File: config.mk
export PLATFORM = asap7
export DESIGN_NAME = icefun_led_framebuffer_flat
export DESIGN_NICKNAME = d
export VERILOG_FILES = /design/src/rtl/icefun_led_framebuffer_pkg.sv /design/src/rtl/icefun_led_framebuffer_if.sv /design/src/rtl/icefun_ledfb_pwm.sv /design/src/rtl/icefun_led_framebuffer.sv /design/src/flat_wrapper.sv
export SDC_FILE = /design/constraint.sdc
export NUM_CORES = 1
export LEC_CHECK = 0
export ABC_AREA = 1
export BUFFER_PORTS_ARGS = -buffer_cell BUFx2_ASAP7_75t_R
export CORE_ASPECT_RATIO = 0.9
export CORE_MARGIN = 1.2
export CORE_UTILIZATION = 35
export CORNER = WC
export CTS_CLUSTER_DIAMETER = 25
export CTS_CLUSTER_SIZE = 25
export DETAILED_ROUTE_END_ITERATION = 16
export GPL_TIMING_DRIVEN = 0
export SETUP_SLACK_MARGIN = 40.0
export SLEW_MARGIN = 20
export SYNTH_ARGS = -nofsm -noshare
export SYNTH_HDL_FRONTEND = slang
export SYNTH_HIERARCHICAL = 1
export SYNTH_MINIMUM_KEEP_SIZE = 0
export SYNTH_SLANG_ARGS = --single-unit
File: constraint.sdc
# times in ps, capacitances in fF
create_clock -name clk -period 710 [get_ports clk]
set_clock_uncertainty 10 [all_clocks]
set_input_delay 142 -clock clk [delete_from_list [all_inputs] [get_ports clk]]
set_output_delay 142 -clock clk [all_outputs]
set_load 0.5 [all_outputs]
File: src/rtl/icefun_led_framebuffer_pkg.sv
// Shared constants, bus request type and byte-strobe helper for the iceFUN LED framebuffer.
// The optional PWM dimming path is enabled with ICEFUN_LEDFB_PWM_EN.
package icefun_led_framebuffer_pkg;

  localparam int unsigned LEDFB_DATA_W = 32;
  localparam int unsigned LEDFB_ADDR_W = 2;
  localparam int unsigned LEDFB_STRB_W = LEDFB_DATA_W / 8;
  localparam int unsigned LEDFB_FCNT_W = 8;

  localparam logic [LEDFB_ADDR_W-1:0] LEDFB_ADDR_BACK   = 2'd0;
  localparam logic [LEDFB_ADDR_W-1:0] LEDFB_ADDR_CTRL   = 2'd1;
  localparam logic [LEDFB_ADDR_W-1:0] LEDFB_ADDR_STATUS = 2'd2;
  localparam logic [LEDFB_ADDR_W-1:0] LEDFB_ADDR_BRIGHT = 2'd3;

  localparam int unsigned LEDFB_CTRL_SWAP_BIT      = 0;
  localparam int unsigned LEDFB_STATUS_PENDING_BIT = 0;
  localparam int unsigned LEDFB_STATUS_FCNT_LSB    = 8;

  typedef struct packed {
    logic                    we;
    logic [LEDFB_ADDR_W-1:0] addr;
    logic [LEDFB_DATA_W-1:0] wdata;
    logic [LEDFB_STRB_W-1:0] wstrb;
  } ledfb_req_t;

  // Merge write data into an existing word, one byte per strobe bit.
  function automatic logic [LEDFB_DATA_W-1:0] ledfb_apply_wstrb(
    input logic [LEDFB_DATA_W-1:0] old_v,
    input logic [LEDFB_DATA_W-1:0] wdata,
    input logic [LEDFB_STRB_W-1:0] wstrb
  );
    logic [LEDFB_DATA_W-1:0] res;
    res = old_v;
    for (int i = 0; i < int'(LEDFB_STRB_W); i++) begin
      if (wstrb[i]) res[8*i +: 8] = wdata[8*i +: 8];
    end
    return res;
  endfunction

endpackage

File: src/rtl/icefun_led_framebuffer_if.sv
// CPU-side register bus of the LED framebuffer: valid/ready request with one-cycle completion pulse.
// Shared by all builds, with or without ICEFUN_LEDFB_PWM_EN.
interface icefun_led_framebuffer_if;

  logic                                                  bus_valid;
  logic                                                  bus_we;
  logic [icefun_led_framebuffer_pkg::LEDFB_ADDR_W-1:0]   bus_addr;
  logic [icefun_led_framebuffer_pkg::LEDFB_DATA_W-1:0]   bus_wdata;
  logic [icefun_led_framebuffer_pkg::LEDFB_STRB_W-1:0]   bus_wstrb;
  logic                                                  bus_ready;
  logic [icefun_led_framebuffer_pkg::LEDFB_DATA_W-1:0]   bus_rdata;

  modport master (
    output bus_valid, bus_we, bus_addr, bus_wdata, bus_wstrb,
    input  bus_ready, bus_rdata
  );

  modport slave (
    input  bus_valid, bus_we, bus_addr, bus_wdata, bus_wstrb,
    output bus_ready, bus_rdata
  );

endinterface

File: src/rtl/icefun_ledfb_pwm.sv
// Free-running PWM counter and brightness gate for the LED framebuffer.
// Only instantiated when ICEFUN_LEDFB_PWM_EN is defined.
module icefun_ledfb_pwm #(
  parameter int unsigned PWM_BITS = 4
) (
  input  logic                clk,
  input  logic                rst,
  input  logic [PWM_BITS-1:0] bright_i,
  output logic                gate_o
);

  logic [PWM_BITS-1:0] pwm_cnt_q, pwm_cnt_d;
  logic                gate_q, gate_d;

  // Full brightness keeps the gate permanently open, zero keeps it closed.
  always_comb begin
    pwm_cnt_d = pwm_cnt_q + PWM_BITS'(1);
    gate_d    = (pwm_cnt_q < bright_i) | (&bright_i);
  end

  always_ff @(posedge clk) begin
    if (rst) begin
      pwm_cnt_q <= '0;
      gate_q    <= 1'b1;
    end else begin
      pwm_cnt_q <= pwm_cnt_d;
      gate_q    <= gate_d;
    end
  end

  assign gate_o = gate_q;

endmodule

File: src/rtl/icefun_led_framebuffer.sv
// Double-buffered 4x8 LED bitmap: CPU writes the back buffer, swap to front happens on a frame tick.
// Define ICEFUN_LEDFB_PWM_EN to add the BRIGHT register and PWM dimming of the LED outputs.
module icefun_led_framebuffer
  import icefun_led_framebuffer_pkg::*;
#(
  parameter int unsigned FRAME_DIV = 14,
  parameter int unsigned PWM_BITS  = 4
) (
  input  logic                      clk,
  input  logic                      rst,
  icefun_led_framebuffer_if.slave   bus,
  output logic [7:0]                leds1,
  output logic [7:0]                leds2,
  output logic [7:0]                leds3,
  output logic [7:0]                leds4,
  output logic                      frame_tick
);

  // The tick register is loaded one count early so it is high while the timer sits at all-ones.
  localparam logic [FRAME_DIV-1:0] TIMER_PRE = ~FRAME_DIV'(1);

  ledfb_req_t              req_c;
  logic                    access_c, wr_c, gate_c;
  logic [PWM_BITS-1:0]     bright_val;
  logic [LEDFB_DATA_W-1:0] status_c;

  logic [FRAME_DIV-1:0]    timer_q, timer_d;
  logic                    tick_q, tick_d;
  logic [LEDFB_FCNT_W-1:0] fcnt_q, fcnt_d;
  logic                    pend_q, pend_d;
  logic [LEDFB_DATA_W-1:0] back_q, back_d;
  logic [LEDFB_DATA_W-1:0] front_q, front_d;
  logic [LEDFB_DATA_W-1:0] leds_q, leds_d;
  logic                    ready_q, ready_d;
  logic [LEDFB_DATA_W-1:0] rdata_q, rdata_d;

  assign req_c = '{we: bus.bus_we, addr: bus.bus_addr, wdata: bus.bus_wdata, wstrb: bus.bus_wstrb};

  // A request is accepted only while ready is low, which forces at least two cycles per access.
  assign access_c = bus.bus_valid && !ready_q;
  assign wr_c     = access_c && req_c.we;

`ifdef ICEFUN_LEDFB_PWM_EN
  logic [PWM_BITS-1:0] bright_q, bright_d;

  always_comb begin
    bright_d = bright_q;
    if (wr_c && req_c.addr == LEDFB_ADDR_BRIGHT && req_c.wstrb[0]) begin
      bright_d = req_c.wdata[PWM_BITS-1:0];
    end
  end

  always_ff @(posedge clk) begin
    if (rst) bright_q <= '1;
    else     bright_q <= bright_d;
  end

  assign bright_val = bright_q;

  icefun_ledfb_pwm #(
    .PWM_BITS (PWM_BITS)
  ) u_pwm (
    .clk      (clk),
    .rst      (rst),
    .bright_i (bright_q),
    .gate_o   (gate_c)
  );
`else
  assign bright_val = '0;
  assign gate_c     = 1'b1;
`endif

  always_comb begin
    status_c = '0;
    status_c[LEDFB_STATUS_PENDING_BIT] = pend_q;
    status_c[LEDFB_STATUS_FCNT_LSB +: LEDFB_FCNT_W] = fcnt_q;
  end

  // Next-state for timer, buffers, swap and bus response.
  always_comb begin
    timer_d = timer_q + FRAME_DIV'(1);
    tick_d  = (timer_q == TIMER_PRE);
    fcnt_d  = tick_q ? fcnt_q + LEDFB_FCNT_W'(1) : fcnt_q;
    back_d  = back_q;
    front_d = front_q;
    pend_d  = pend_q;
    ready_d = access_c;
    rdata_d = '0;
    leds_d  = front_q & {LEDFB_DATA_W{gate_c}};

    if (wr_c && req_c.addr == LEDFB_ADDR_BACK) begin
      back_d = ledfb_apply_wstrb(back_q, req_c.wdata, req_c.wstrb);
    end

    // Swap uses the pre-write back value; a CTRL write on the same edge re-arms for the next tick.
    if (tick_q && pend_q) begin
      front_d = back_q;
      pend_d  = 1'b0;
    end
    if (wr_c && req_c.addr == LEDFB_ADDR_CTRL && req_c.wdata[LEDFB_CTRL_SWAP_BIT]) begin
      pend_d = 1'b1;
    end

    if (access_c && !req_c.we) begin
      unique case (req_c.addr)
        LEDFB_ADDR_BACK:   rdata_d = back_q;
        LEDFB_ADDR_STATUS: rdata_d = status_c;
        LEDFB_ADDR_BRIGHT: rdata_d = LEDFB_DATA_W'(bright_val);
        default:           rdata_d = '0;
      endcase
    end
  end

  always_ff @(posedge clk) begin
    if (rst) begin
      timer_q <= '0;
      tick_q  <= 1'b0;
      fcnt_q  <= '0;
      pend_q  <= 1'b0;
      back_q  <= '0;
      front_q <= '0;
      leds_q  <= '0;
      ready_q <= 1'b0;
      rdata_q <= '0;
    end else begin
      timer_q <= timer_d;
      tick_q  <= tick_d;
      fcnt_q  <= fcnt_d;
      pend_q  <= pend_d;
      back_q  <= back_d;
      front_q <= front_d;
      leds_q  <= leds_d;
      ready_q <= ready_d;
      rdata_q <= rdata_d;
    end
  end

  assign bus.bus_ready = ready_q;
  assign bus.bus_rdata = rdata_q;
  assign leds1         = leds_q[7:0];
  assign leds2         = leds_q[15:8];
  assign leds3         = leds_q[23:16];
  assign leds4         = leds_q[31:24];
  assign frame_tick    = tick_q;

endmodule
File: src/flat_wrapper.sv
// flat-port wrapper written by rule: the top's interface ports become plain ports
module icefun_led_framebuffer_flat import icefun_led_framebuffer_pkg::*;
#(
  parameter int unsigned FRAME_DIV = 14,
  parameter int unsigned PWM_BITS  = 4
)
  (clk, rst, leds1, leds2, leds3, leds4, frame_tick, bus_bus_valid, bus_bus_we, bus_bus_addr, bus_bus_wdata, bus_bus_wstrb, bus_bus_ready, bus_bus_rdata);
  icefun_led_framebuffer_if bus_i ();
  input  logic clk;
  input  logic rst;
  output logic [7:0] leds1;
  output logic [7:0] leds2;
  output logic [7:0] leds3;
  output logic [7:0] leds4;
  output logic frame_tick;
  input wire logic [$bits(bus_i.bus_valid)-1:0] bus_bus_valid;
  input wire logic [$bits(bus_i.bus_we)-1:0] bus_bus_we;
  input wire logic [$bits(bus_i.bus_addr)-1:0] bus_bus_addr;
  input wire logic [$bits(bus_i.bus_wdata)-1:0] bus_bus_wdata;
  input wire logic [$bits(bus_i.bus_wstrb)-1:0] bus_bus_wstrb;
  output wire logic [$bits(bus_i.bus_ready)-1:0] bus_bus_ready;
  output wire logic [$bits(bus_i.bus_rdata)-1:0] bus_bus_rdata;
  assign bus_i.bus_valid = bus_bus_valid;
  assign bus_i.bus_we = bus_bus_we;
  assign bus_i.bus_addr = bus_bus_addr;
  assign bus_i.bus_wdata = bus_bus_wdata;
  assign bus_i.bus_wstrb = bus_bus_wstrb;
  assign bus_bus_ready = bus_i.bus_ready;
  assign bus_bus_rdata = bus_i.bus_rdata;
  icefun_led_framebuffer #(.FRAME_DIV(FRAME_DIV), .PWM_BITS(PWM_BITS)) u_core (.clk(clk), .rst(rst), .bus(bus_i), .leds1(leds1), .leds2(leds2), .leds3(leds3), .leds4(leds4), .frame_tick(frame_tick));
endmodule
==> results.sh, run 1 <==
export IMPL_post_cts_resized=0
export IMPL_crit_path_max_fanout=4
export IMPL_die_h_um=17.71
export IMPL_synthToLayoutAreaGrowth_pct=18.63
export IMPL_critPathKind="flop to output port"
export IMPL_grt_usage_pct=6.327
export IMPL_finalHoldViolations=0
export IMPL_synth_adder_area_share_pct=0
export IMPL_mappedNetlistArea_um2=91.17
export IMPL_mostFrequentLayoutCell="INVx1"
export IMPL_max_clock_path_buffers=2
export IMPL_grt_pass1_vias=5427
export IMPL_fillers=1320
export IMPL_slew_headroom_pct=54.15
export IMPL_synthXorXnorAreaFrac_pct=0.1759
export IMPL_cts_max_level=4
export IMPL_setup_viol=0
export IMPL_crit_buf_inv=3
export IMPL_critPathCaptureType="output port"
export IMPL_clock_sinks=153
export IMPL_cpLargestDelayFamily="buffers and inverters"
export IMPL_fmax_mhz=2142
export IMPL_hp_start="rst"
export IMPL_synth_nets=760
export IMPL_ys_warnings_count=33
export IMPL_cts_root_buf="BUFx4"
export IMPL_hpwlAfterDp_um=1322
export IMPL_core_area_um2=256.4
export IMPL_multiInputGateArea_um2=33.46
export IMPL_synth_seq_cells=153
export IMPL_max_cap_violations=0
export IMPL_r2r_start="u_core/bus.bus_ready"
export IMPL_worst_slack_ps=243.1
export IMPL_timing_rr_end="u_core/bus.bus_rdata[24]"
export IMPL_rsz0062_at_grt="no"
export IMPL_tns_ps=0
export IMPL_ff2ff_path_depth=7
export IMPL_post_drt_via_cell_ratio=5.782
export IMPL_status="finished, final reports clean"
export IMPL_yosysSeqAreaShare_pct=48.94
export IMPL_drive_gt1_share_pct=30.75
export IMPL_slowest_stage="DFFHQNx1"
export IMPL_worst_setup_path_start_kind="flop"
export IMPL_drt_antenna_violating_nets=0
export IMPL_num_vias=5574
export IMPL_crit_required_ps=558
export IMPL_power_total_mw=0.4247
export IMPL_placed_area_um2=101.9
export IMPL_synth_area_per_cell_um2=0.1270
export IMPL_finalMaxSlewViolations=0
export IMPL_drt_wl_total_um=1730
export IMPL_grt_max_degree=17
export IMPL_clock_latency_ps=125
export IMPL_slowest_delay_ps=73
export IMPL_cts_hold_buf=0
export IMPL_holdPathStages=2
export IMPL_synthCells=718
export IMPL_fin_util_pct=42.19
export IMPL_synth_compound_area_share_pct=15.29
export IMPL_dpl_cell_count=932
export IMPL_worstPathArrival_ps=315
export IMPL_cts_setup_buffers=0
export IMPL_antenna_cells=0
export IMPL_worst_hold_path_endpoint="u_core/timer_q[0]"
export IMPL_fin_area_um2=108.2
export IMPL_finalCritPeriodShare_pct=65.75
export IMPL_grt_pass1_wl_um=2742
export IMPL_num_rows=56
export IMPL_grt_ovfl_total=0
export IMPL_drc_errors=0
export IMPL_tritoncts="done"
export IMPL_gp_congestion=0.5200
export IMPL_dieArea_um2=343.8
export IMPL_holdWs_ps=33.42
export IMPL_r2r_slack_ps=328
export IMPL_clkTransAtPathRegs_ps=24
export IMPL_drt_initial_drc_count=186
export IMPL_wl_per_cell_um=1.795
export IMPL_irDropWorstVdd_uv=1303
export IMPL_first_pass_iters=4
export IMPL_synth_cell_type_count=26
export IMPL_worst_path_most_repeated_cell="BUFx2"
export IMPL_pin_count=108
export IMPL_tightestPinTransition_ps=146.7
export IMPL_mostFrequentLayoutCells="INVx1 (174), BUFx2 (158), DFFHQNx1 (153)"
export IMPL_nets=881
export IMPL_yosys_area_share_simple_pct=21.24
export IMPL_start_util_pct=35.56
export IMPL_layoutNonFillerInstCount=964
export IMPL_p_leak_nw=1419
export IMPL_portBuffers=102
export IMPL_pre_cts_ws_ps=236.0
export IMPL_hp_class="input pin to flop"
export IMPL_cts_buffers=17
export IMPL_worstPathCellList="BUFx2, INVx1, BUFx2"
export IMPL_powerDensity_nw_per_um2=3927
export IMPL_die_w_um=19.41
export IMPL_synth_comb_area_leader="simple AND/OR/NAND/NOR gates"
export IMPL_ff_latch_area_um2=44.61
export IMPL_fin_crit_ps=466.9
cells by family after synthesis:
group           after synthesis
buf+inv                     240
simple gates                197
flops                       153
compound gates              127
xor+xnor                      1
registers in the layout (all words and copies together) (netlist names):
signal / cells
u_core/bus.bus_rdata: 32
u_core/back_q: 32
u_core/leds_q: 32
u_core/bus.bus_ready: 1
u_core/frame_tick: 1
u_core/fcnt_q: 8
u_core/pend_q: 1
u_core/timer_q: 14
u_core/front_q: 32
cell usage after synthesis:
cell type,count,area [um^2]
NOR2x2,22,3.208
DFFHQNx1,153,44.61
OR3x1,32,2.799
AND4x1,3,0.3062
BUFx6f,3,0.4374
OA21x2,4,0.4082
AND2x2,1,0.08748
NAND2x2,1,0.1458
OR2x2,1,0.08748
OR4x1,1,0.1021
AND3x1,13,1.137
INVx1,174,7.611
NAND3x1,5,0.8019
XOR2x2,1,0.1604
NAND2x1,47,4.112
NOR2x1,66,5.774
BUFx3,5,0.4374
BUFx2,56,4.082
OA211x2,32,3.732
AOI221x1,1,0.2041
OAI21x1,1,0.1166
AOI22x1,9,1.312
NOR3x1,5,0.8019
AO21x1,40,3.499
BUFx12f,2,0.5249
AOI21x1,40,4.666
worst max-delay path by stage:
stage	endpoint	slack [ps]	startpoint	cells after the start
after global routing	frame_tick	226	u_core/frame_tick	3
after floorplan	u_core/bus.bus_rdata[16]	284	rst	7
after detailed placement	u_core/back_q[24]	236	bus_bus_addr[0]	7
final	frame_tick	243	u_core/frame_tick	3
after global placement	u_core/back_q[26]	238	bus_bus_addr[0]	7
after CTS	frame_tick	236	u_core/frame_tick	3
where the power goes:
group          switching [mW]  internal, mW  total [mW]
clock                  0.0817         0.122       0.204
combinational          0.0104       0.00583      0.0172
sequential           0.000913         0.202       0.204
total                  0.0931         0.330       0.425
worst register-to-register path, delay by kind of cell (launching register included):
family,cells,stage delay (ps)
buffers and inverters,3,109
AND/OR/NAND/NOR,4,149
flip-flops,1,90
final cells by class:
cell class	count	share of cell area, %
clock inverters	7	1.078
inverters	174	7.037
plain buffers	66	5.069
clock buffers	25	4.732
repair buffers	102	6.875
well taps	112	3.020
flip-flops and latches	153	41.25
multi-input cells	325	30.94
layer usage:
metal | vias up | wire, um | part of all wire, % | track usage [%]
M1 | 2400 | - | - | -
M2 | 2857 | 774 | 45 | 14.80
M3 | 240 | 767 | 44 | 11.50
M4 | 77 | 110 | 6.4 | 2.538
M5 | 0 | 78 | 4.5 | 2.309
M6 | 0 | 0 | 0 | 0
M7 | - | 0 | 0 | 0
Note: power is estimated with default switching activity, not from simulation.
==> inputs of run 2 (changes only) <==
- ABC_AREA: 1 -> 0
- clock period: 710 -> 480 ps (I/O delays scaled with it)
==> results.sh, run 2 <==
export IMPL_status="finished, final reports clean"
export IMPL_tns_ps=0
export IMPL_num_rows=55
export IMPL_grt_pass1_vias=4722
export IMPL_worst_path_most_repeated_cell="BUFx6f"
export IMPL_path_depth=7
export IMPL_wl_m2_um=711
export IMPL_crit_buf_inv=3
export IMPL_yosysSeqAreaShare_pct=50.19
export IMPL_cts_root_buf="BUFx4"
export IMPL_first_pass_iters=4
export IMPL_synthCells=652
export IMPL_worstPathCellList="NAND2x2, OR5x1, BUFx6f, BUFx12f, NAND2x1, OA211x2, BUFx6f"
export IMPL_layoutNonFillerInstCount=901
export IMPL_slowest_delay_ps=107
export IMPL_critPathKind="flop to flop"
export IMPL_grt_max_degree=17
export IMPL_async_flop_share_pct=0
export IMPL_num_vias=5060
export IMPL_hp_class="input pin to flop"
export IMPL_core_area_um2=248.6
export IMPL_hpwlAfterDp_um=1173
export IMPL_drt_antenna_violating_nets=0
export IMPL_cpLargestDelayFamily="simple AND/OR/NAND/NOR gates"
export IMPL_synth_seq_cells=153
export IMPL_clkTransAtPathRegs_ps=24
export IMPL_r2r_slack_ps=69
export IMPL_critPathCaptureType="flop"
export IMPL_holdPathStages=3
export IMPL_finalCritPeriodShare_pct=85.60
export IMPL_clock_sinks=153
export IMPL_synth_top_cell_area_share_pct=50.19
export IMPL_rsz0062_at_grt="no"
export IMPL_grt_pass1_wl_um=2392
export IMPL_slowest_stage="DFFHQNx1"
export IMPL_post_drt_via_cell_ratio=5.616
export IMPL_mostFrequentLayoutCell="BUFx2"
export IMPL_drt_wl_total_um=1551
export IMPL_worst_setup_path_start_kind="flop"
export IMPL_ys_warnings_count=33
export IMPL_die_h_um=17.52
export IMPL_synth_area_per_cell_um2=0.1363
export IMPL_die_w_um=19.20
export IMPL_crit_path_max_fanout=10
export IMPL_drt_initial_drc_count=93
export IMPL_synth_nets=694
export IMPL_irDropWorstVdd_uv=2803
export IMPL_slew_headroom_pct=70.09
export IMPL_start_util_pct=35.76
export IMPL_fin_area_um2=107.9
export IMPL_drive_gt1_share_pct=43.62
export IMPL_cts_buffers=17
export IMPL_mostFrequentLayoutCells="BUFx2 (169), DFFHQNx1 (153), INVx1 (115)"
export IMPL_synth_area_top_cells="DFFHQNx1 (50%), OA211x2 (9.8%), NAND2x1 (7.7%)"
export IMPL_fin_crit_ps=410.9
export IMPL_worst_slack_ps=69.14
export IMPL_cts_setup_buffers=0
export IMPL_wl_per_cell_um=1.721
export IMPL_p_leak_nw=1648
export IMPL_yosysMostFrequentCell="DFFHQNx1"
export IMPL_portBuffers=106
export IMPL_route_m3_wl_um=684
export IMPL_holdWs_ps=9.201
export IMPL_worstPathArrival_ps=504
export IMPL_dieArea_um2=336.3
export IMPL_dpl_cell_count=868
export IMPL_setup_viol=0
export IMPL_synth_cell_type_count=28
export IMPL_nets=820
export IMPL_grt_ovfl_total=0
export IMPL_yosysTopAreaCell="DFFHQNx1"
export IMPL_mappedNetlistArea_um2=88.89
export IMPL_max_cap_violations=0
export IMPL_cts_max_level=4
export IMPL_finalHoldViolations=0
export IMPL_tightestPinTransition_ps=95.72
export IMPL_max_clock_path_buffers=2
export IMPL_finalMaxSlewViolations=0
export IMPL_fmax_mhz=2434
export IMPL_fillers=1199
export IMPL_tritoncts="done"
export IMPL_ff2ff_path_depth=7
export IMPL_synthToLayoutAreaGrowth_pct=21.37
export IMPL_clock_latency_ps=124
export IMPL_synth_main_ff_cell="DFFHQNx1"
export IMPL_grt_usage_pct=5.742
export IMPL_pin_count=108
export IMPL_pre_cts_ws_ps=48.97
export IMPL_antenna_cells=0
export IMPL_m4WireLength_um=102
export IMPL_gp_congestion=0.5268
export IMPL_placed_area_um2=99.83
export IMPL_crit_required_ps=573
export IMPL_drc_errors=0
export IMPL_synthTopCellsByCount="DFFHQNx1 (153), INVx1 (115), NAND2x1 (78), OA211x2 (75), BUFx2 (62)"
export IMPL_powerDensity_nw_per_um2=6162
-- run 2: cell count changes after synthesis, sizes merged, moves of 9 or more --
cell,before,now
NAND2,48,80
AOI22,9,0
OA211,32,75
AO21,40,1
NOR2,88,57
BUF,66,109
OR3,32,8
INV,174,117
AOI21,40,1
-- run 2: worst paths after layout --
check                  startpoint                   end
min reg2reg    u_core/front_q[25]     u_core/leds_q[25]
max reg2reg  u_core/bus.bus_ready     u_core/back_q[21]
max          u_core/bus.bus_ready     u_core/back_q[21]
min                 bus_bus_valid  u_core/bus.bus_ready
-- run 2: kinds of logic (layout without fill, tap and decap cells) --
family | Yosys count | count (layout) | synth area share [%]
AO/OA/AOI/OAI | 86 | 86 | 11.25
XOR/XNOR | 7 | 7 | 1.279
buffers and inverters | 226 | 365 | 18.81
flip-flops | 153 | 153 | 50.19
AND/OR/NAND/NOR | 180 | 180 | 18.47
-- run 2: cell type report --
cell class	instances	area (um^2)	area share, %
inverter	117	5.147	4.770
sequential	153	44.61	41.35
multi-input combinational	273	27.56	25.54
clock buffer	23	5.526	5.122
tap	110	3.208	2.973
timing repair buffer	107	7.800	7.230
buffer	109	11.58	10.73
clock inverter	9	2.464	2.284
-- run 2: routing by layer --
metal	vias to the layer above	part of all wire (%)	GRT usage, %
M7	-	0	0
M6	0	0	0
M5	0	3.4	1.746
M2	2589	46	13.76
M3	199	44	10.55
M4	63	6.6	2.185
M1	2209	-	-
-- run 2: what timing repair did --
action                    4_1_cts  5_1_grt
hold buffers                    1        0
hold endpoints to repair        3        0
gates resized for setup         0        0
-- run 2: stage by stage --
stage	power [mW]	utilization, %
6_report	0.6648	43.40
5_1_grt	0.6800	43.40
4_1_cts	0.6691	43.40
3_5_place_dp	0.3381	40.16
3_3_place_gp	0.3381	40.16
2_1_floorplan	0.3298	-
-- run 2: where the power goes --
| group | internal (mW) | switching [mW] | leakage [nW] |
|---|---|---|---|
| logic | 0.0122 | 0.0111 | 1120 |
| clock network | 0.206 | 0.131 | 139 |
| registers | 0.300 | 0.00248 | 385 |
| total | 0.519 | 0.145 | 1650 |
-- run 2: tightest hold or removal path, cell delays in order --
cell     delay (ps)
BUFx2            30
NAND2x2          21
NOR2x1           15
==> inputs of run 3 (changes only) <==
- SYNTH_HIERARCHICAL: 1 -> unset
- SYNTH_MINIMUM_KEEP_SIZE: 0 -> unset
==> results.sh, run 3 <==
export IMPL_die_w_um=18.93
export IMPL_worst_setup_path_start_kind="flop"
export IMPL_cp_startpoint="u_core.bus.bus_ready"
export IMPL_irDropWorstVdd_uv=3570
export IMPL_hpwlAfterDp_um=1153
export IMPL_grt_use_m4_pct=2.267
export IMPL_post_cts_resized=0
export IMPL_synth_area_top_cells="DFFHQNx1 (52%), OA211x2 (10%), NAND2x1 (7.9%)"
export IMPL_finalHoldViolations=0
export IMPL_finalCritPeriodShare_pct=87.43
export IMPL_synth_main_ff_cell="DFFHQNx1"
export IMPL_grt_pass1_vias=4701
export IMPL_drt_antenna_violating_nets=0
export IMPL_worstPathArrival_ps=515
export IMPL_async_flop_share_pct=0
export IMPL_p_leak_nw=1489
export IMPL_critPathKind="flop to flop"
export IMPL_grt_util_m3_pct=9.907
export IMPL_ff2ff_path_depth=7
export IMPL_worst_path_most_repeated_cell="BUFx3"
export IMPL_tritoncts="done"
export IMPL_yosysMostFrequentCell="DFFHQNx1"
export IMPL_grt_ovfl_total=0
export IMPL_critPathCaptureType="flop"
export IMPL_cpLargestDelayFamily="simple AND/OR/NAND/NOR gates"
export IMPL_ys_warnings_count=1
export IMPL_cts_max_level=4
export IMPL_core_area_um2=240.1
export IMPL_clkTransAtPathRegs_ps=24
export IMPL_mostFrequentLayoutCells="BUFx2 (170), DFFHQNx1 (153), INVx1 (108)"
export IMPL_r2r_start="u_core.bus.bus_ready"
export IMPL_die_h_um=17.27
export IMPL_timing_rr_end="u_core.back_q[22]"
export IMPL_max_cap_violations=0
export IMPL_drc_errors=0
export IMPL_crit_required_ps=575
export IMPL_rsz0062_at_grt="no"
export IMPL_status="finished, final reports clean"
export IMPL_slowest_delay_ps=107
export IMPL_worst_slack_ps=60.31
export IMPL_grt_usage_pct=5.804
export IMPL_portBuffers=106
export IMPL_cts_buffers=17
export IMPL_drt_wl_total_um=1536
export IMPL_synth_nets=687
export IMPL_fmax_mhz=2383
export IMPL_gp_congestion=0.5277
export IMPL_grt_pass1_wl_um=2359
export IMPL_synth_top_cell_area_share_pct=51.86
export IMPL_top_usage_layer="M2"
export IMPL_clock_sinks=153
export IMPL_pre_cts_ws_ps=33.26
export IMPL_wl_per_cell_um=1.722
export IMPL_synthToLayoutAreaGrowth_pct=19.51
export IMPL_pin_count=108
export IMPL_fin_crit_ps=419.7
export IMPL_holdPathStages=3
export IMPL_hp_class="input pin to flop"
export IMPL_nets=813
export IMPL_drive_gt1_share_pct=44.13
export IMPL_grt_max_degree=17
export IMPL_tns_ps=0
export IMPL_dieArea_um2=326.9
export IMPL_start_util_pct=35.82
export IMPL_drt_initial_drc_count=104
export IMPL_synth_seq_cells=153
export IMPL_synthCells=645
export IMPL_tightestPinTransition_ps=98.58
export IMPL_crit_path_max_fanout=10
export IMPL_yosysSeqAreaShare_pct=51.86
export IMPL_synth_area_per_cell_um2=0.1334
export IMPL_cts_root_buf="BUFx4"
export IMPL_r2r_slack_ps=60
export IMPL_num_rows=54
export IMPL_antenna_cells=0
export IMPL_first_pass_iters=4
export IMPL_post_drt_via_cell_ratio=5.806
export IMPL_worstPathCellList="NAND2x2, OR5x1, BUFx3, BUFx6f, NAND2x1, OA211x2, BUFx3"
export IMPL_setup_viol=0
export IMPL_powerDensity_nw_per_um2=5911
export IMPL_worst_hold_path_endpoint="u_core.bus.bus_ready"
export IMPL_max_clock_path_buffers=2
export IMPL_num_vias=5179
export IMPL_slowest_stage="DFFHQNx1"
export IMPL_grt_m2_usage_pct=14.18
export IMPL_slew_headroom_pct=69.19
export IMPL_finalMaxSlewViolations=0
export IMPL_hp_start="bus_bus_valid"
export IMPL_synthTopCellsByCount="DFFHQNx1 (153), INVx1 (108), NAND2x1 (78), OA211x2 (75), BUFx2 (62)"
export IMPL_mappedNetlistArea_um2=86.02
export IMPL_synth_cell_type_count=25
export IMPL_mostFrequentLayoutCell="BUFx2"
export IMPL_yosysTopAreaCell="DFFHQNx1"
export IMPL_clock_latency_ps=130
export IMPL_crit_buf_inv=3
## run 3: changes by cell type in the layout (fill, tap and decap cells not counted), moves of 2 or more
cell	previous run	this run
BUFx12f	4	0
BUFx24	4	1
BUFx3	3	40
BUFx6f	37	6
CKINVDCx8	4	0
INVx1	115	108
INVx3	0	3
INVx6	1	3
OAI21x1	8	10
OR3x1	8	10
OR4x1	5	2
XOR2x2	5	7
## run 3: where the power goes
part           leakage, nW  switching (mW)  internal, mW
combinational          996          0.0109        0.0109
clock                  108           0.120         0.162
sequential             385         0.00241         0.300
total                 1490           0.133         0.473
## run 3: logic make-up after synthesis
logic type / count (synthesis) / share of synthesized area [%]
buffers and inverters: 219 / 16.17
AND/OR/NAND/NOR: 179 / 18.86
flip-flops: 153 / 51.86
XOR/XNOR: 7 / 1.305
AO/OA/AOI/OAI: 87 / 11.80
## run 3: worst max-delay path by stage
stage / endpoint / slack [ps] / cells past startpoint
finish: u_core.back_q[22] / 60 / 7
global route: u_core.back_q[22] / 47 / 7
CTS: u_core.back_q[22] / 58 / 7
detailed placement: u_core.back_q[13] / 33 / 8
global placement: u_core.back_q[13] / 33 / 8
floorplan: u_core.timer_q[11] / 85 / 5
## run 3: tightest hold or removal path, delay by kind of cell
family | cells | cell delay [ps]
simple gates | 2 | 36
buf+inv | 1 | 29
## run 3: what timing repair did
| action | in CTS | in global routing |
|---|---|---|
| setup buffers | 0 | 0 |
| hold buffers | 1 | 0 |
| endpoints found under the hold margin | 3 | 0 |
## run 3: through the flow
step	instance area, um^2	power [mW]	instances	utilization, %	hold WS (ps)
4_1_cts	102.8	0.6112	892	42.81	4.062
3_5_place_dp	96.90	0.3363	859	40.35	69.56
3_3_place_gp	96.90	0.3363	859	40.35	69.13
2_1_floorplan	86.02	0.3279	645	-	67.36
6_report	102.8	0.6077	892	42.81	8.517
5_1_grt	102.8	0.6220	892	42.81	3.479
## run 3: layer usage
metal,vias to the layer above,share of wire [%],routed length [um]
M7,-,0,0
M6,0,0,0
M5,0,4.1,63
M4,61,8.4,129
M3,229,42,645
M2,2692,45,697
M1,2197,-,-
## run 3: final cells by class
| cell class | count | area, um^2 |
|---|---|---|
| plain buffers | 110 | 9.127 |
| clock buffers | 23 | 4.520 |
| clock inverters | 9 | 1.312 |
| fillers | 1180 | 137.3 |
| inverters | 109 | 4.782 |
| multi-input cells | 273 | 27.50 |
| flip-flops and latches | 153 | 44.61 |
| well taps | 108 | 3.149 |
| repair buffers | 107 | 7.800 |
